==> src/rtl/seg_disp_pkg.sv <==
// Shared constants for the HH:MM seven-segment display stage: segment LUT,
// digit slot indices and controller state encoding.
package seg_disp_pkg;

  localparam int unsigned NUM_DIGITS = 4;
  localparam int unsigned DIG_W      = 2;
  localparam int unsigned SEG_W      = 7;
  localparam int unsigned BCD_W      = 4;
  localparam int unsigned TENS_W     = 3;

  localparam logic [DIG_W-1:0] DIG_MIN1  = 2'd0;
  localparam logic [DIG_W-1:0] DIG_MIN10 = 2'd1;
  localparam logic [DIG_W-1:0] DIG_HR1   = 2'd2;
  localparam logic [DIG_W-1:0] DIG_HR10  = 2'd3;

  // Active-low {g,f,e,d,c,b,a}; element 0 is the glyph for digit 0
  localparam logic [SEG_W-1:0] SEG_BLANK = 7'h7F;
  localparam logic [9:0][SEG_W-1:0] SEG_LUT = {
    7'b0010000, 7'b0000000, 7'b1111000, 7'b0000010, 7'b0010010,
    7'b0011001, 7'b0110000, 7'b0100100, 7'b1111001, 7'b1000000
  };

  typedef enum logic [1:0] {
    IDLE     = 2'd0,
    CONV_MIN = 2'd1,
    CONV_HR  = 2'd2,
    COMMIT   = 2'd3
  } ctrl_state_e;

  function automatic logic [SEG_W-1:0] seg_encode(input logic [BCD_W-1:0] d);
    logic [SEG_W-1:0] s;
    s = SEG_BLANK;
    if (d <= 4'd9) s = SEG_LUT[d];
    return s;
  endfunction

endpackage

==> src/rtl/seg_clock_display_bin2bcd.sv <==
// Sequential double-dabble: binary in, 3-bit tens / 4-bit ones BCD out.
// done pulses WIDTH cycles after start; results hold until the next start.
module bin2bcd_seq
  import seg_disp_pkg::*;
#(
  parameter int unsigned WIDTH = 6
) (
  input  logic              clk,
  input  logic              rst_n,
  input  logic              start,
  input  logic [WIDTH-1:0]  bin,
  output logic              done,
  output logic [TENS_W-1:0] tens,
  output logic [BCD_W-1:0]  ones
);

  localparam int unsigned SR_W  = TENS_W + BCD_W + WIDTH;
  localparam int unsigned CNT_W = $clog2(WIDTH + 1);

  logic [SR_W-1:0]  sr_q;
  logic [CNT_W-1:0] cnt_q;
  logic             busy_q;
  logic             done_q;

  // One add-3/shift iteration; tens never reaches 5 before the final shift for 6-bit input
  function automatic logic [SR_W-1:0] dd_step(input logic [SR_W-1:0] v);
    logic [SR_W-1:0] a;
    a = v;
    if (a[WIDTH+3:WIDTH] >= 4'd5) a[WIDTH+3:WIDTH] = a[WIDTH+3:WIDTH] + 4'd3;
    return a << 1;
  endfunction

  // The load edge already performs the first iteration
  always_ff @(posedge clk or negedge rst_n) begin
    if (!rst_n) begin
      sr_q   <= '0;
      cnt_q  <= '0;
      busy_q <= 1'b0;
      done_q <= 1'b0;
    end else begin
      done_q <= 1'b0;
      if (start && !busy_q) begin
        sr_q   <= dd_step({(TENS_W + BCD_W)'(0), bin});
        cnt_q  <= CNT_W'(WIDTH - 1);
        busy_q <= 1'b1;
      end else if (busy_q) begin
        sr_q  <= dd_step(sr_q);
        cnt_q <= cnt_q - CNT_W'(1);
        if (cnt_q == CNT_W'(1)) begin
          busy_q <= 1'b0;
          done_q <= 1'b1;
        end
      end
    end
  end

  assign done = done_q;
  assign tens = sr_q[SR_W-1 -: TENS_W];
  assign ones = sr_q[WIDTH +: BCD_W];

endmodule

==> src/rtl/seg_clock_display.sv <==
// Multiplexed HH:MM common-anode display driver. Inputs are snapshotted once per
// scan frame, converted to BCD, and committed to the digit registers together.
module seg_clock_display
  import seg_disp_pkg::*;
#(
  parameter int unsigned SCAN_DIV = 100000,
  parameter bit          BLANK_LZ = 1'b1
) (
  input  logic             clk_100Mhz,
  input  logic             reset,
  input  logic [3:0]       hours,
  input  logic [5:0]       minutes,
  input  logic             sig_1Hz,
  output logic [3:0]       an,
  output logic [SEG_W-1:0] seg,
  output logic             dp
);

  localparam int unsigned CNT_W = $clog2(SCAN_DIV);

  if (SCAN_DIV < 32) begin : g_bad_scan_div
    $error("seg_clock_display: SCAN_DIV must be >= 32");
  end

  logic [CNT_W-1:0]  scan_cnt_q, scan_cnt_d;
  logic [DIG_W-1:0]  digit_idx_q, digit_idx_d;
  logic              tick_c, cap_evt_c, commit_c;
  logic [1:0]        sync_q;
  ctrl_state_e       state_q;
  logic              start_q;
  logic [3:0]        hours_cap_q;
  logic [5:0]        min_cap_q;
  logic [TENS_W-1:0] min_tens_tmp_q, min_tens_q, min_tens_d, hr_tens_q, hr_tens_d;
  logic [BCD_W-1:0]  min_ones_tmp_q, min_ones_q, min_ones_d, hr_ones_q, hr_ones_d;
  logic [5:0]        conv_bin_c;
  logic              conv_done;
  logic [TENS_W-1:0] conv_tens;
  logic [BCD_W-1:0]  conv_ones;
  logic [BCD_W-1:0]  cur_digit_c;
  logic              blank_c;
  logic [3:0]        an_d;
  logic [SEG_W-1:0]  seg_d;
  logic              dp_d;

  assign tick_c      = (scan_cnt_q == CNT_W'(SCAN_DIV - 1));
  assign cap_evt_c   = tick_c && (digit_idx_q == DIG_HR10);
  assign scan_cnt_d  = tick_c ? '0 : scan_cnt_q + CNT_W'(1);
  assign digit_idx_d = tick_c ? digit_idx_q + DIG_W'(1) : digit_idx_q;
  assign conv_bin_c  = (state_q == CONV_HR) ? {2'b00, hours_cap_q} : min_cap_q;
  assign commit_c    = (state_q == COMMIT);

  bin2bcd_seq #(.WIDTH(6)) u_bcd (
    .clk   (clk_100Mhz),
    .rst_n (reset),
    .start (start_q),
    .bin   (conv_bin_c),
    .done  (conv_done),
    .tens  (conv_tens),
    .ones  (conv_ones)
  );

  // Capture, minutes conversion, hours conversion, then a one-cycle commit
  always_ff @(posedge clk_100Mhz or negedge reset) begin
    if (!reset) begin
      state_q        <= IDLE;
      start_q        <= 1'b0;
      hours_cap_q    <= '0;
      min_cap_q      <= '0;
      min_tens_tmp_q <= '0;
      min_ones_tmp_q <= '0;
    end else begin
      start_q <= 1'b0;
      case (state_q)
        IDLE: if (cap_evt_c) begin
          hours_cap_q <= hours;
          min_cap_q   <= minutes;
          start_q     <= 1'b1;
          state_q     <= CONV_MIN;
        end
        CONV_MIN: if (conv_done) begin
          min_tens_tmp_q <= conv_tens;
          min_ones_tmp_q <= conv_ones;
          start_q        <= 1'b1;
          state_q        <= CONV_HR;
        end
        CONV_HR: if (conv_done) state_q <= COMMIT;
        default: state_q <= IDLE;
      endcase
    end
  end

  // Digit register next-state; the output stage also reads these so a commit shows on the same edge
  always_comb begin
    min_ones_d = min_ones_q;
    min_tens_d = min_tens_q;
    hr_ones_d  = hr_ones_q;
    hr_tens_d  = hr_tens_q;
    if (commit_c) begin
      min_ones_d = min_ones_tmp_q;
      min_tens_d = min_tens_tmp_q;
      hr_ones_d  = conv_ones;
      hr_tens_d  = conv_tens;
    end
  end

  always_comb begin
    cur_digit_c = '0;
    case (digit_idx_q)
      DIG_MIN1:  cur_digit_c = min_ones_d;
      DIG_MIN10: cur_digit_c = BCD_W'(min_tens_d);
      DIG_HR1:   cur_digit_c = hr_ones_d;
      default:   cur_digit_c = BCD_W'(hr_tens_d);
    endcase
    blank_c = BLANK_LZ && (digit_idx_q == DIG_HR10) && (hr_tens_d == '0);
    an_d    = blank_c ? 4'b1111 : ~(4'b0001 << digit_idx_q);
    seg_d   = blank_c ? SEG_BLANK : seg_encode(cur_digit_c);
    dp_d    = !((digit_idx_q == DIG_HR1) && sync_q[1]);
  end

  always_ff @(posedge clk_100Mhz or negedge reset) begin
    if (!reset) begin
      scan_cnt_q  <= '0;
      digit_idx_q <= '0;
      sync_q      <= '0;
      min_ones_q  <= '0;
      min_tens_q  <= '0;
      hr_ones_q   <= '0;
      hr_tens_q   <= '0;
      an          <= 4'b1111;
      seg         <= SEG_BLANK;
      dp          <= 1'b1;
    end else begin
      scan_cnt_q  <= scan_cnt_d;
      digit_idx_q <= digit_idx_d;
      sync_q      <= {sync_q[0], sig_1Hz};
      min_ones_q  <= min_ones_d;
      min_tens_q  <= min_tens_d;
      hr_ones_q   <= hr_ones_d;
      hr_tens_q   <= hr_tens_d;
      an          <= an_d;
      seg         <= seg_d;
      dp          <= dp_d;
    end
  end

endmodule

==> config.mk <==
export PLATFORM = asap7
export DESIGN_NAME = seg_clock_display
export DESIGN_NICKNAME = d
export VERILOG_FILES = /design/src/rtl/seg_disp_pkg.sv /design/src/rtl/seg_clock_display_bin2bcd.sv /design/src/rtl/seg_clock_display.sv
export SDC_FILE = /design/constraint.sdc
export NUM_CORES = 1
export LEC_CHECK = 0
export BUFFER_PORTS_ARGS = -buffer_cell BUFx2_ASAP7_75t_R
export CORE_AREA = 1 1 11 11.2
export CORNER = TC
export DETAILED_ROUTE_END_ITERATION = 10
export DIE_AREA = 0 0 12 12.2
export PLACE_DENSITY = 0.81
export SYNTH_ARGS = -nofsm -noshare
export SYNTH_HDL_FRONTEND = slang
export SYNTH_SLANG_ARGS = --single-unit
export TNS_END_PERCENT = 50
==> constraint.sdc <==
# times in ps, capacitances in fF
create_clock -name clk_100Mhz -period 840 [get_ports clk_100Mhz]
set_clock_uncertainty 10 [all_clocks]
set_input_delay 126 -clock clk_100Mhz [delete_from_list [all_inputs] [get_ports clk_100Mhz]]
set_output_delay 126 -clock clk_100Mhz [all_outputs]
set_load 3 [all_outputs]
==> flow_metrics.py, run 1 <==
metrics = {
    "outcome": {
        "status": "completed",
    },
    "clock_network": {
        "h-tree-depth": 3,
        "numCtsBuffers": 9,
        "clk_path_buf_depth": 2,
        "cts_root_buf": "BUFx2",
        "path_clk_slew_ps": 36,
        "cts.sinks": 84,
        "cts_resized": 0,
        "cts_tree": "built",
        "postCtsSetupBuffers": 0,
        "hold_buffers": 0,
        "clock_latency_ps": 67,
    },
    "grt": {
        "grt_pass1_wl_mm": 1.53,
        "overflow": 0,
        "grt_max_degree": 49,
        "grt_pass1_vias": 3362,
        "grt_usage_pct": 7.88,
    },
    "detailed_routing": {
        "ant_nets": 0,
        "wl_um": 885,
        "wl_m2_um": 327,
        "wl_m3_um": 460,
        "vias_per_cell": 6.63,
        "drt_iter0_drc": 86,
        "first_pass_iters": 4,
        "routedWlPerCell_um": 1.61,
        "wl_m4_um": 75,
        "vias": 3639,
        "drc": 0,
    },
    "floorplanning": {
        "start_util_pct": 58.9,
        "ioPinCount": 25,
        "dieArea_um2": 146,
        "die_w_um": 12,
        "die_y_um": 12.2,
        "coreArea_um2": 99.3,
        "rows": 37,
    },
    "synth": {
        "syn_area_per_cell_um2": 0.158,
        "synth.distinct_cells": 29,
        "synthTopCellsByArea": "DFFASRHQNx1, OA21x2, AOI21x1",
        "yosysTopAreaCellShare_pct": 54.4,
        "netlist_instances": 370,
        "syn-cell-area_um2": 58.5,
        "ys_ff_latch": 84,
        "synth_top_area_cell": "DFFASRHQNx1",
        "synth-seq-area-share_pct": 54.4,
        "yosys_warnings": 1,
    },
    "placement": {
        "dp_hpwl_um": 633,
        "portBuffers": 24,
        "place_congestion": 0.519,
    },
    "power_and_ir_drop": {
        "p_per_area_nw_per_um2": 2150,
        "leakagePower_nw": 49.7,
        "peakVddDrop_uv": 866,
    },
    "timing": {
        "max_freq_mhz": 2050,
        "fin_hold_ws_ps": 33.7,
        "setup_viol": 0,
        "fin_setup_tns_ps": 0,
        "fin_crit_sh_pct": 58.1,
        "grt_setup_unrepaired": "no",
        "hold_violations": 0,
        "slew_violations": 0,
        "relSlewSlack_pct": 43.8,
        "worstMarginPinSlew_ps": 180,
        "min_period_ps": 488,
    },
    "critical_path": {
        "critPathMaxFanout": 21,
        "cp.buffers_inverters": 0,
        "critPathCaptureType": "flop",
        "worst-endpoint-arrival_ps": 527,
        "critPathMaxStageDelay_ps": 109,
        "worstSetupPathType": "reg -> reg",
        "cp_top_family": "simple AND/OR/NAND/NOR gates",
        "critPathSlowestCell": "OR4x1",
        "crit_top_cell": "OR5x1",
        "path_cells": "OR5x1 > OR5x1 > OR5x1 > OR4x1 > NAND2x1 > OA21x2",
        "required_ps": 879,
        "cp-start-kind": "flop",
    },
    "job": {
        "maxCapViolations": 0,
    },
    "min_path": {
        "hold_path.class": "reg -> reg",
    },
    "final_layout": {
        "final_cell_mix": "DFFASRHQNx1, TIEHIx1, INVx1",
        "area_growth_pct": 13.3,
        "antennaDiodeCount": 0,
        "drive_gt1_share_pct": 28.0,
        "num-nets-final": 483,
        "fillerInstances": 499,
    },
}
[report_power, final]
group,internal (mW),switching (mW)
clock,0.0308,0.0387
sequential,0.0671,0.0000412
combinational,0.000838,0.00520
total,0.0988,0.0439
[worst register-to-register path: stages (launching register included)]
cell and delay, ps:
DFFASRHQNx1 83, OR5x1 79, OR5x1 53, OR5x1 73, OR4x1 109, NAND2x1 38, OA21x2 26
[flip-flops by register name, indices dropped and copies added (netlist names)]
signal          count
hours_cap_q         4
hr_ones_q           4
u_bcd.sr_q         12
scan_cnt_q         17
min_ones_tmp_q      4
hr_tens_q           3
u_bcd.cnt_q         3
min_tens_tmp_q      3
min_ones_q          4
min_cap_q           6
digit_idx_q         2
dp                  1
start_q             1
u_bcd.busy_q        1
seg                 7
u_bcd.done          1
min_tens_q          3
an                  4
state_q             2
sync_q              2
[synth_stat cells (all sizes together)]
library cell / instances
AND2: 24
AND3: 10
AND4: 2
AO21: 15
AO22: 2
AO221: 3
AO32: 1
AOI21: 20
AOI22: 1
BUF: 19
DFFASRHQN: 84
INV: 41
NAND2: 26
NOR2: 8
NOR3: 1
OA21: 33
OA211: 10
OA22: 4
OAI21: 11
OAI22: 3
OR2: 8
OR3: 23
OR4: 3
OR5: 4
TIEHI: 1
XNOR2: 7
XOR2: 6
[per-layer routing]
layer  share of wire, %  GRT usage (%)  up-vias
M7                    0              0        -
M6                    0              0        0
M3                   52           16.0      196
M2                   37           17.9     2064
M5                  2.5           2.89        0
M4                  8.5           1.90       24
M1                    -              -     1355
[final cells by class]
| type | count | area (um2) | area share, % |
|---|---|---|---|
| Clock buffer | 14 | 1.49 | 2.24 |
| Tie cell | 84 | 3.67 | 5.54 |
| Sequential cell | 84 | 31.8 | 48.0 |
| Multi-Input combinational cell | 225 | 23.3 | 35.2 |
| Tap cell | 74 | 2.16 | 3.26 |
| Timing Repair Buffer | 25 | 1.84 | 2.77 |
| Clock inverter | 2 | 0.160 | 0.242 |
| Inverter | 41 | 1.79 | 2.71 |
[per-stage QoR]
step / power, mW / cells / setup WS (ps) / area, um2 / utilization (%)
5_1_grt: 0.148 / 549 / 336 / 66.3 / 66.8
3_3_place_gp: 0.0758 / 533 / 368 / 64.6 / 65.1
4_1_cts: 0.144 / 549 / 355 / 66.3 / 66.8
6_report: 0.143 / 549 / 352 / 66.3 / 66.8
2_1_floorplan: 0.0724 / 453 / 436 / 62.1 / -
3_5_place_dp: 0.0759 / 533 / 361 / 64.6 / 65.1
[final timing paths]
check                           slack (ps)  cells past startpoint        endpoint          start
min in group asynchronous               78                      1   min_tens_q[0]          reset
worst min register to register          34                      1       sync_q[1]      sync_q[0]
worst max-delay path                   352                      6  hours_cap_q[0]  scan_cnt_q[0]
worst max register to register         352                      6  hours_cap_q[0]  scan_cnt_q[0]
worst min-delay path                    34                      1       sync_q[1]      sync_q[0]
max in group asynchronous              575                      2           an[3]          reset
[kinds of logic (layout without fill, tap and decap cells)]
group | Yosys count | after routing | synth area share [%]
compound gates | 103 | 103 | 19.6
xor+xnor | 13 | 13 | 3.56
buf+inv | 60 | 82 | 5.63
flops | 84 | 84 | 54.4
other cells | 1 | 84 | 0.0748
simple gates | 109 | 109 | 16.7
Power figures use the tool's default switching activity.
==> run 2, diff against run 1 <==
Clock period 840 ps to 464 ps, I/O delays scaled along.
==> run 2 against run 1 <==
Against the previous run: via count shrank 2.2%; utilization grew 0.19 points; combinational power grew 89%; sequential power grew 82%; die area is the same; routed wire length shrank 1.1%; fmax grew 17%; clock power grew 43%; worst setup slack lost 300 ps; final area grew 0.29%.
==> flow_metrics.py, run 2 (synthesized netlist as in run 1, its figures left out) <==
metrics = {
    "outcome": {
        "status": "completed",
    },
    "timing": {
        "worstMarginPinSlew_ps": 152,
        "fin_hold_ws_ps": 9.14,
        "setup_viol": 0,
        "grt_setup_unrepaired": "no",
        "min_period_ps": 417,
        "fin_crit_sh_pct": 89.9,
        "relSlewSlack_pct": 52.4,
        "hold_violations": 0,
        "max_freq_mhz": 2400,
        "slew_violations": 0,
        "fin_setup_tns_ps": 0,
    },
    "detailed_routing": {
        "vias": 3559,
        "vias_per_cell": 6.41,
        "drc": 0,
        "wl_um": 875,
        "first_pass_iters": 4,
        "ant_nets": 0,
        "routedWlPerCell_um": 1.58,
        "drt_iter0_drc": 83,
    },
    "final_layout": {
        "regArea_um2": 31.8,
        "largest_register_ffs": 17,
        "fillerInstances": 520,
        "antennaDiodeCount": 0,
        "final_cell_mix": "DFFASRHQNx1, TIEHIx1, INVx1",
        "num-nets-final": 491,
        "regMostFlops": "scan_cnt_q",
        "multiInputGateArea_um2": 23.3,
        "finalInstanceArea_um2": 66.5,
        "area_growth_pct": 13.6,
        "reg.largest.list": "scan_cnt_q: 17 flops, u_bcd.sr_q: 12 flops, seg: 7 flops",
        "drive_gt1_share_pct": 28.9,
        "stdcell_count": 555,
    },
    "clock_network": {
        "cts_tree": "built",
        "cts.sinks": 84,
        "hold_buffers": 1,
        "cts_root_buf": "BUFx2",
        "clock_latency_ps": 66,
        "h-tree-depth": 3,
        "postCtsSetupBuffers": 0,
        "path_clk_slew_ps": 37,
        "clk_path_buf_depth": 2,
        "cts_resized": 0,
        "numCtsBuffers": 9,
    },
    "critical_path": {
        "worstSetupPathType": "reg -> reg",
        "critPathMaxStageDelay_ps": 82,
        "crit_top_cell": "OR5x1",
        "cp.buffers_inverters": 1,
        "critPathCaptureType": "flop",
        "critPathSlowestCell": "DFFASRHQNx1",
        "reg2reg_from": "scan_cnt_q[0]",
        "critical_path.startpoint": "scan_cnt_q[0]",
        "cp_top_family": "simple AND/OR/NAND/NOR gates",
        "required_ps": 503,
        "critPathMaxFanout": 21,
        "worst-endpoint-arrival_ps": 456,
        "path_cells": "OR5x1 > OR5x1 > OR5x1 > OR4x1 > BUFx3 > NAND2x1 > OA21x2",
        "cp-start-kind": "flop",
    },
    "grt": {
        "grt_max_degree": 55,
        "overflow": 0,
        "grt_pass1_wl_mm": 1.51,
        "grt_pass1_vias": 3333,
        "grt_usage_pct": 7.80,
    },
    "floorplanning": {
        "dieArea_um2": 146,
        "ioPinCount": 25,
        "start_util_pct": 58.9,
        "coreArea_um2": 99.3,
        "die_w_um": 12,
        "rows": 37,
        "die_y_um": 12.2,
    },
    "placement": {
        "dp_hpwl_um": 631,
        "place_congestion": 0.512,
        "portBuffers": 24,
        "dp.cells": 538,
        "dpl_cell_area_um2": 65.1,
    },
    "power_and_ir_drop": {
        "p_per_area_nw_per_um2": 3500,
        "p_total_mw": 0.232,
        "leakagePower_nw": 50.2,
        "peakVddDrop_uv": 1380,
    },
    "min_path": {
        "min_from": "minutes[4]",
        "hold_path.class": "in -> reg",
    },
    "job": {
        "maxCapViolations": 0,
    },
}
## run 2: worst paths after layout
path	endpoint	cells past startpoint	slack, ps
max in group asynchronous	u_bcd.cnt_q[1]	2	313
worst max register to register	hours_cap_q[0]	7	47
worst min-delay path	min_cap_q[4]	2	9
min in group asynchronous	min_ones_q[3]	1	16
worst max-delay path	hours_cap_q[0]	7	47
worst min register to register	sync_q[1]	1	40
## run 2: layout make-up
class                      instances  area share [%]
inverter                          41            2.70
tap                               74            3.25
multi-input combinational        225            35.1
tie                               84            5.53
sequential                        84            47.9
timing repair buffer              33            3.84
clock buffer                      12            1.47
clock inverter                     2           0.219
## run 2: power breakdown
part,switching (mW),total [mW],leakage (nW),internal (mW)
combinational,0.00952,0.0115,36.7,0.00198
sequential,0.0000960,0.122,12.4,0.122
clock,0.0665,0.0991,1.14,0.0326
total,0.0761,0.232,50.2,0.156
## run 2: routing by layer
layer | wire (um) | GRT usage, % | part of all wire, % | up-vias
M7 | 0 | 0 | 0 | -
M3 | 459 | 15.7 | 52 | 147
M1 | - | - | - | 1369
M5 | 17 | 2.56 | 1.9 | 0
M4 | 64 | 2.33 | 7.3 | 18
M2 | 333 | 17.8 | 38 | 2025
M6 | 0 | 0 | 0 | 0
## run 2: worst reg2reg max path, delay by kind of cell (launching register included)
family	cells	stage delay (ps)
simple gates	5	247
flops	1	82
buf+inv	1	39
compound gates	1	24
## run 2: metrics by stage
stage	worst slack [ps]	utilization [%]
after floorplan	59.9	-
after global placement	63.1	65.6
after global routing	37.2	67.0
after CTS	49.0	66.8
after detailed placement	57.0	65.6
final	46.9	67.0
==> run 3, diff against run 2 <==
Settings changed: PLACE_DENSITY 0.81 to not set, PLACE_DENSITY_LB_ADDON set to 0.3.
==> run 3 against run 2 <==
Against the previous run: non-clock buffer count increased by 2; sequential share of layout area fell by 0.23 points; cell count increased by 0.54%; worst hold slack worse by 1.9 ps; final area is 0.48% higher; global-route usage hardly changed; die area stayed put; largest cell class unchanged.
==> flow_metrics.py, run 3 (synthesized netlist as in run 1, its figures left out) <==
metrics = {
    "detailed_routing": {
        "vias": 3614,
        "drc": 0,
        "ant_nets": 0,
        "drt_iter0_drc": 73,
        "routedWlPerCell_um": 1.60,
        "vias_per_cell": 6.48,
        "wl_um": 893,
        "first_pass_iters": 4,
    },
    "critical_path": {
        "critPathMaxStageDelay_ps": 82,
        "required_ps": 502,
        "critPathMaxFanout": 21,
        "critPathCaptureType": "flop",
        "critPathSlowestCell": "DFFASRHQNx1",
        "cp-start-kind": "flop",
        "worstSetupPathType": "reg -> reg",
        "crit_top_cell": "OR5x1",
        "path_cells": "OR5x1 > OR5x1 > OR5x1 > OR4x1 > BUFx3 > NAND2x1 > OA21x2",
        "worst-endpoint-arrival_ps": 456,
    },
    "power_and_ir_drop": {
        "intPower_mw": 0.167,
        "pwr-share-seq_pct": 50.0,
        "p_per_area_nw_per_um2": 3650,
        "peakVddDrop_uv": 1410,
        "combPwrFrac_pct": 4.8,
        "p_total_mw": 0.244,
        "leakagePower_nw": 50.6,
        "pwr-share-clk_pct": 45.2,
        "switchingPower_mw": 0.0769,
        "swShare_pct": 31.6,
    },
    "final_layout": {
        "antennaDiodeCount": 0,
        "area_growth_pct": 14.2,
        "largest_register_ffs": 17,
        "final_cell_mix": "DFFASRHQNx1, TIEHIx1, INVx1",
        "drive_gt1_share_pct": 29.3,
        "stdcell_count": 558,
        "num-nets-final": 493,
        "regMostFlops": "scan_cnt_q",
        "reg.largest.list": "scan_cnt_q: 17 flops, u_bcd.sr_q: 12 flops, seg: 7 flops",
        "regArea_um2": 31.8,
        "multiInputGateArea_um2": 23.3,
        "fillerInstances": 537,
    },
    "floorplanning": {
        "die_y_um": 12.2,
        "die_w_um": 12,
        "ioPinCount": 25,
        "start_util_pct": 58.9,
        "coreArea_um2": 99.3,
        "dieArea_um2": 146,
        "rows": 37,
    },
    "grt": {
        "grt_max_degree": 31,
        "grt_usage_pct": 7.77,
        "overflow": 0,
        "grt_pass1_vias": 3405,
        "grt_pass1_wl_mm": 1.51,
    },
    "placement": {
        "place_congestion": 0.520,
        "portBuffers": 24,
        "dp_hpwl_um": 661,
        "dp.cells": 540,
    },
    "clock_network": {
        "hold_buffers": 2,
        "cts_tree": "built",
        "cts_root_buf": "BUFx2",
        "cts.sinks": 84,
        "postCtsSetupBuffers": 0,
        "clock_latency_ps": 66,
        "numCtsBuffers": 9,
        "h-tree-depth": 3,
        "path_clk_slew_ps": 36,
        "cts_resized": 0,
        "clk_path_buf_depth": 2,
    },
    "timing": {
        "min_period_ps": 418,
        "grt_setup_unrepaired": "no",
        "fin_crit_sh_pct": 90.0,
        "worstMarginPinSlew_ps": 123,
        "fin_setup_tns_ps": 0,
        "hold_violations": 0,
        "slew_violations": 0,
        "relSlewSlack_pct": 61.7,
        "setup_viol": 0,
        "max_freq_mhz": 2390,
    },
    "job": {
        "maxCapViolations": 0,
    },
    "outcome": {
        "status": "completed",
    },
    "min_path": {
        "hold_path.class": "in -> async",
    },
}
## run 3: changes by cell type in the layout (fill, tap and decap cells not counted)
cell / previous run / this run
BUFx3: 5 / 8
BUFx2: 38 / 39
BUFx6f: 1 / 0
BUFx10: 0 / 1
INVx3: 2 / 1
## run 3: power groups by stage
stage / logic, mW / registers [mW] / clock network [mW]
2_1_floorplan: 0.00466 / 0.126 / 0
3_3_place_gp: 0.0112 / 0.126 / 0
3_5_place_dp: 0.0113 / 0.126 / 0
4_1_cts: 0.0115 / 0.122 / 0.110
5_1_grt: 0.0129 / 0.122 / 0.117
6_report: 0.0118 / 0.122 / 0.110
## run 3: final cells by class
cell class / count / area share [%]
repair buffers: 35 / 3.99
multi-input cells: 225 / 34.9
clock buffers: 14 / 1.88
tie cells: 84 / 5.50
inverters: 41 / 2.69
clock inverters: 1 / 0.109
well taps: 74 / 3.23
flip-flops and latches: 84 / 47.7
## run 3: final timing paths
check,start,to,slack (ps),cells after the start
setup / recovery,scan_cnt_q[0],hours_cap_q[0],46,7
hold reg to reg,u_bcd.sr_q[3],u_bcd.sr_q[4],39,1
setup reg to reg,scan_cnt_q[0],hours_cap_q[0],46,7
min in group clk_100Mhz,minutes[2],min_cap_q[2],9,2
max in group asynchronous,reset,seg[4],314,3
hold / removal,reset,u_bcd.cnt_q[2],7,2
## run 3: critical path, delay by kind of cell (launching register included)
family          cells  cell delay [ps]
flops               1               82
simple gates        5              242
buf+inv             1               38
compound gates      1               23
## run 3: routing by layer
metal	vias to the layer above	track usage, %	routed length [um]
M7	-	0	0
M4	27	2.22	71
M1	1374	-	-
M5	0	2.25	18
M3	191	16.5	479
M6	0	0	0
M2	2022	17.1	324
## run 3: per-stage QoR
stage	hold slack [ps]	setup WS [ps]	area [um2]	util (%)
global route	1.51	34.4	66.8	67.3
finish	7.27	46.4	66.8	67.3
detailed placement	41.1	58.6	65.2	65.7
floorplan	32.9	59.9	62.1	-
global placement	40.4	63.5	65.2	65.7
CTS	3.82	47.9	66.7	67.2
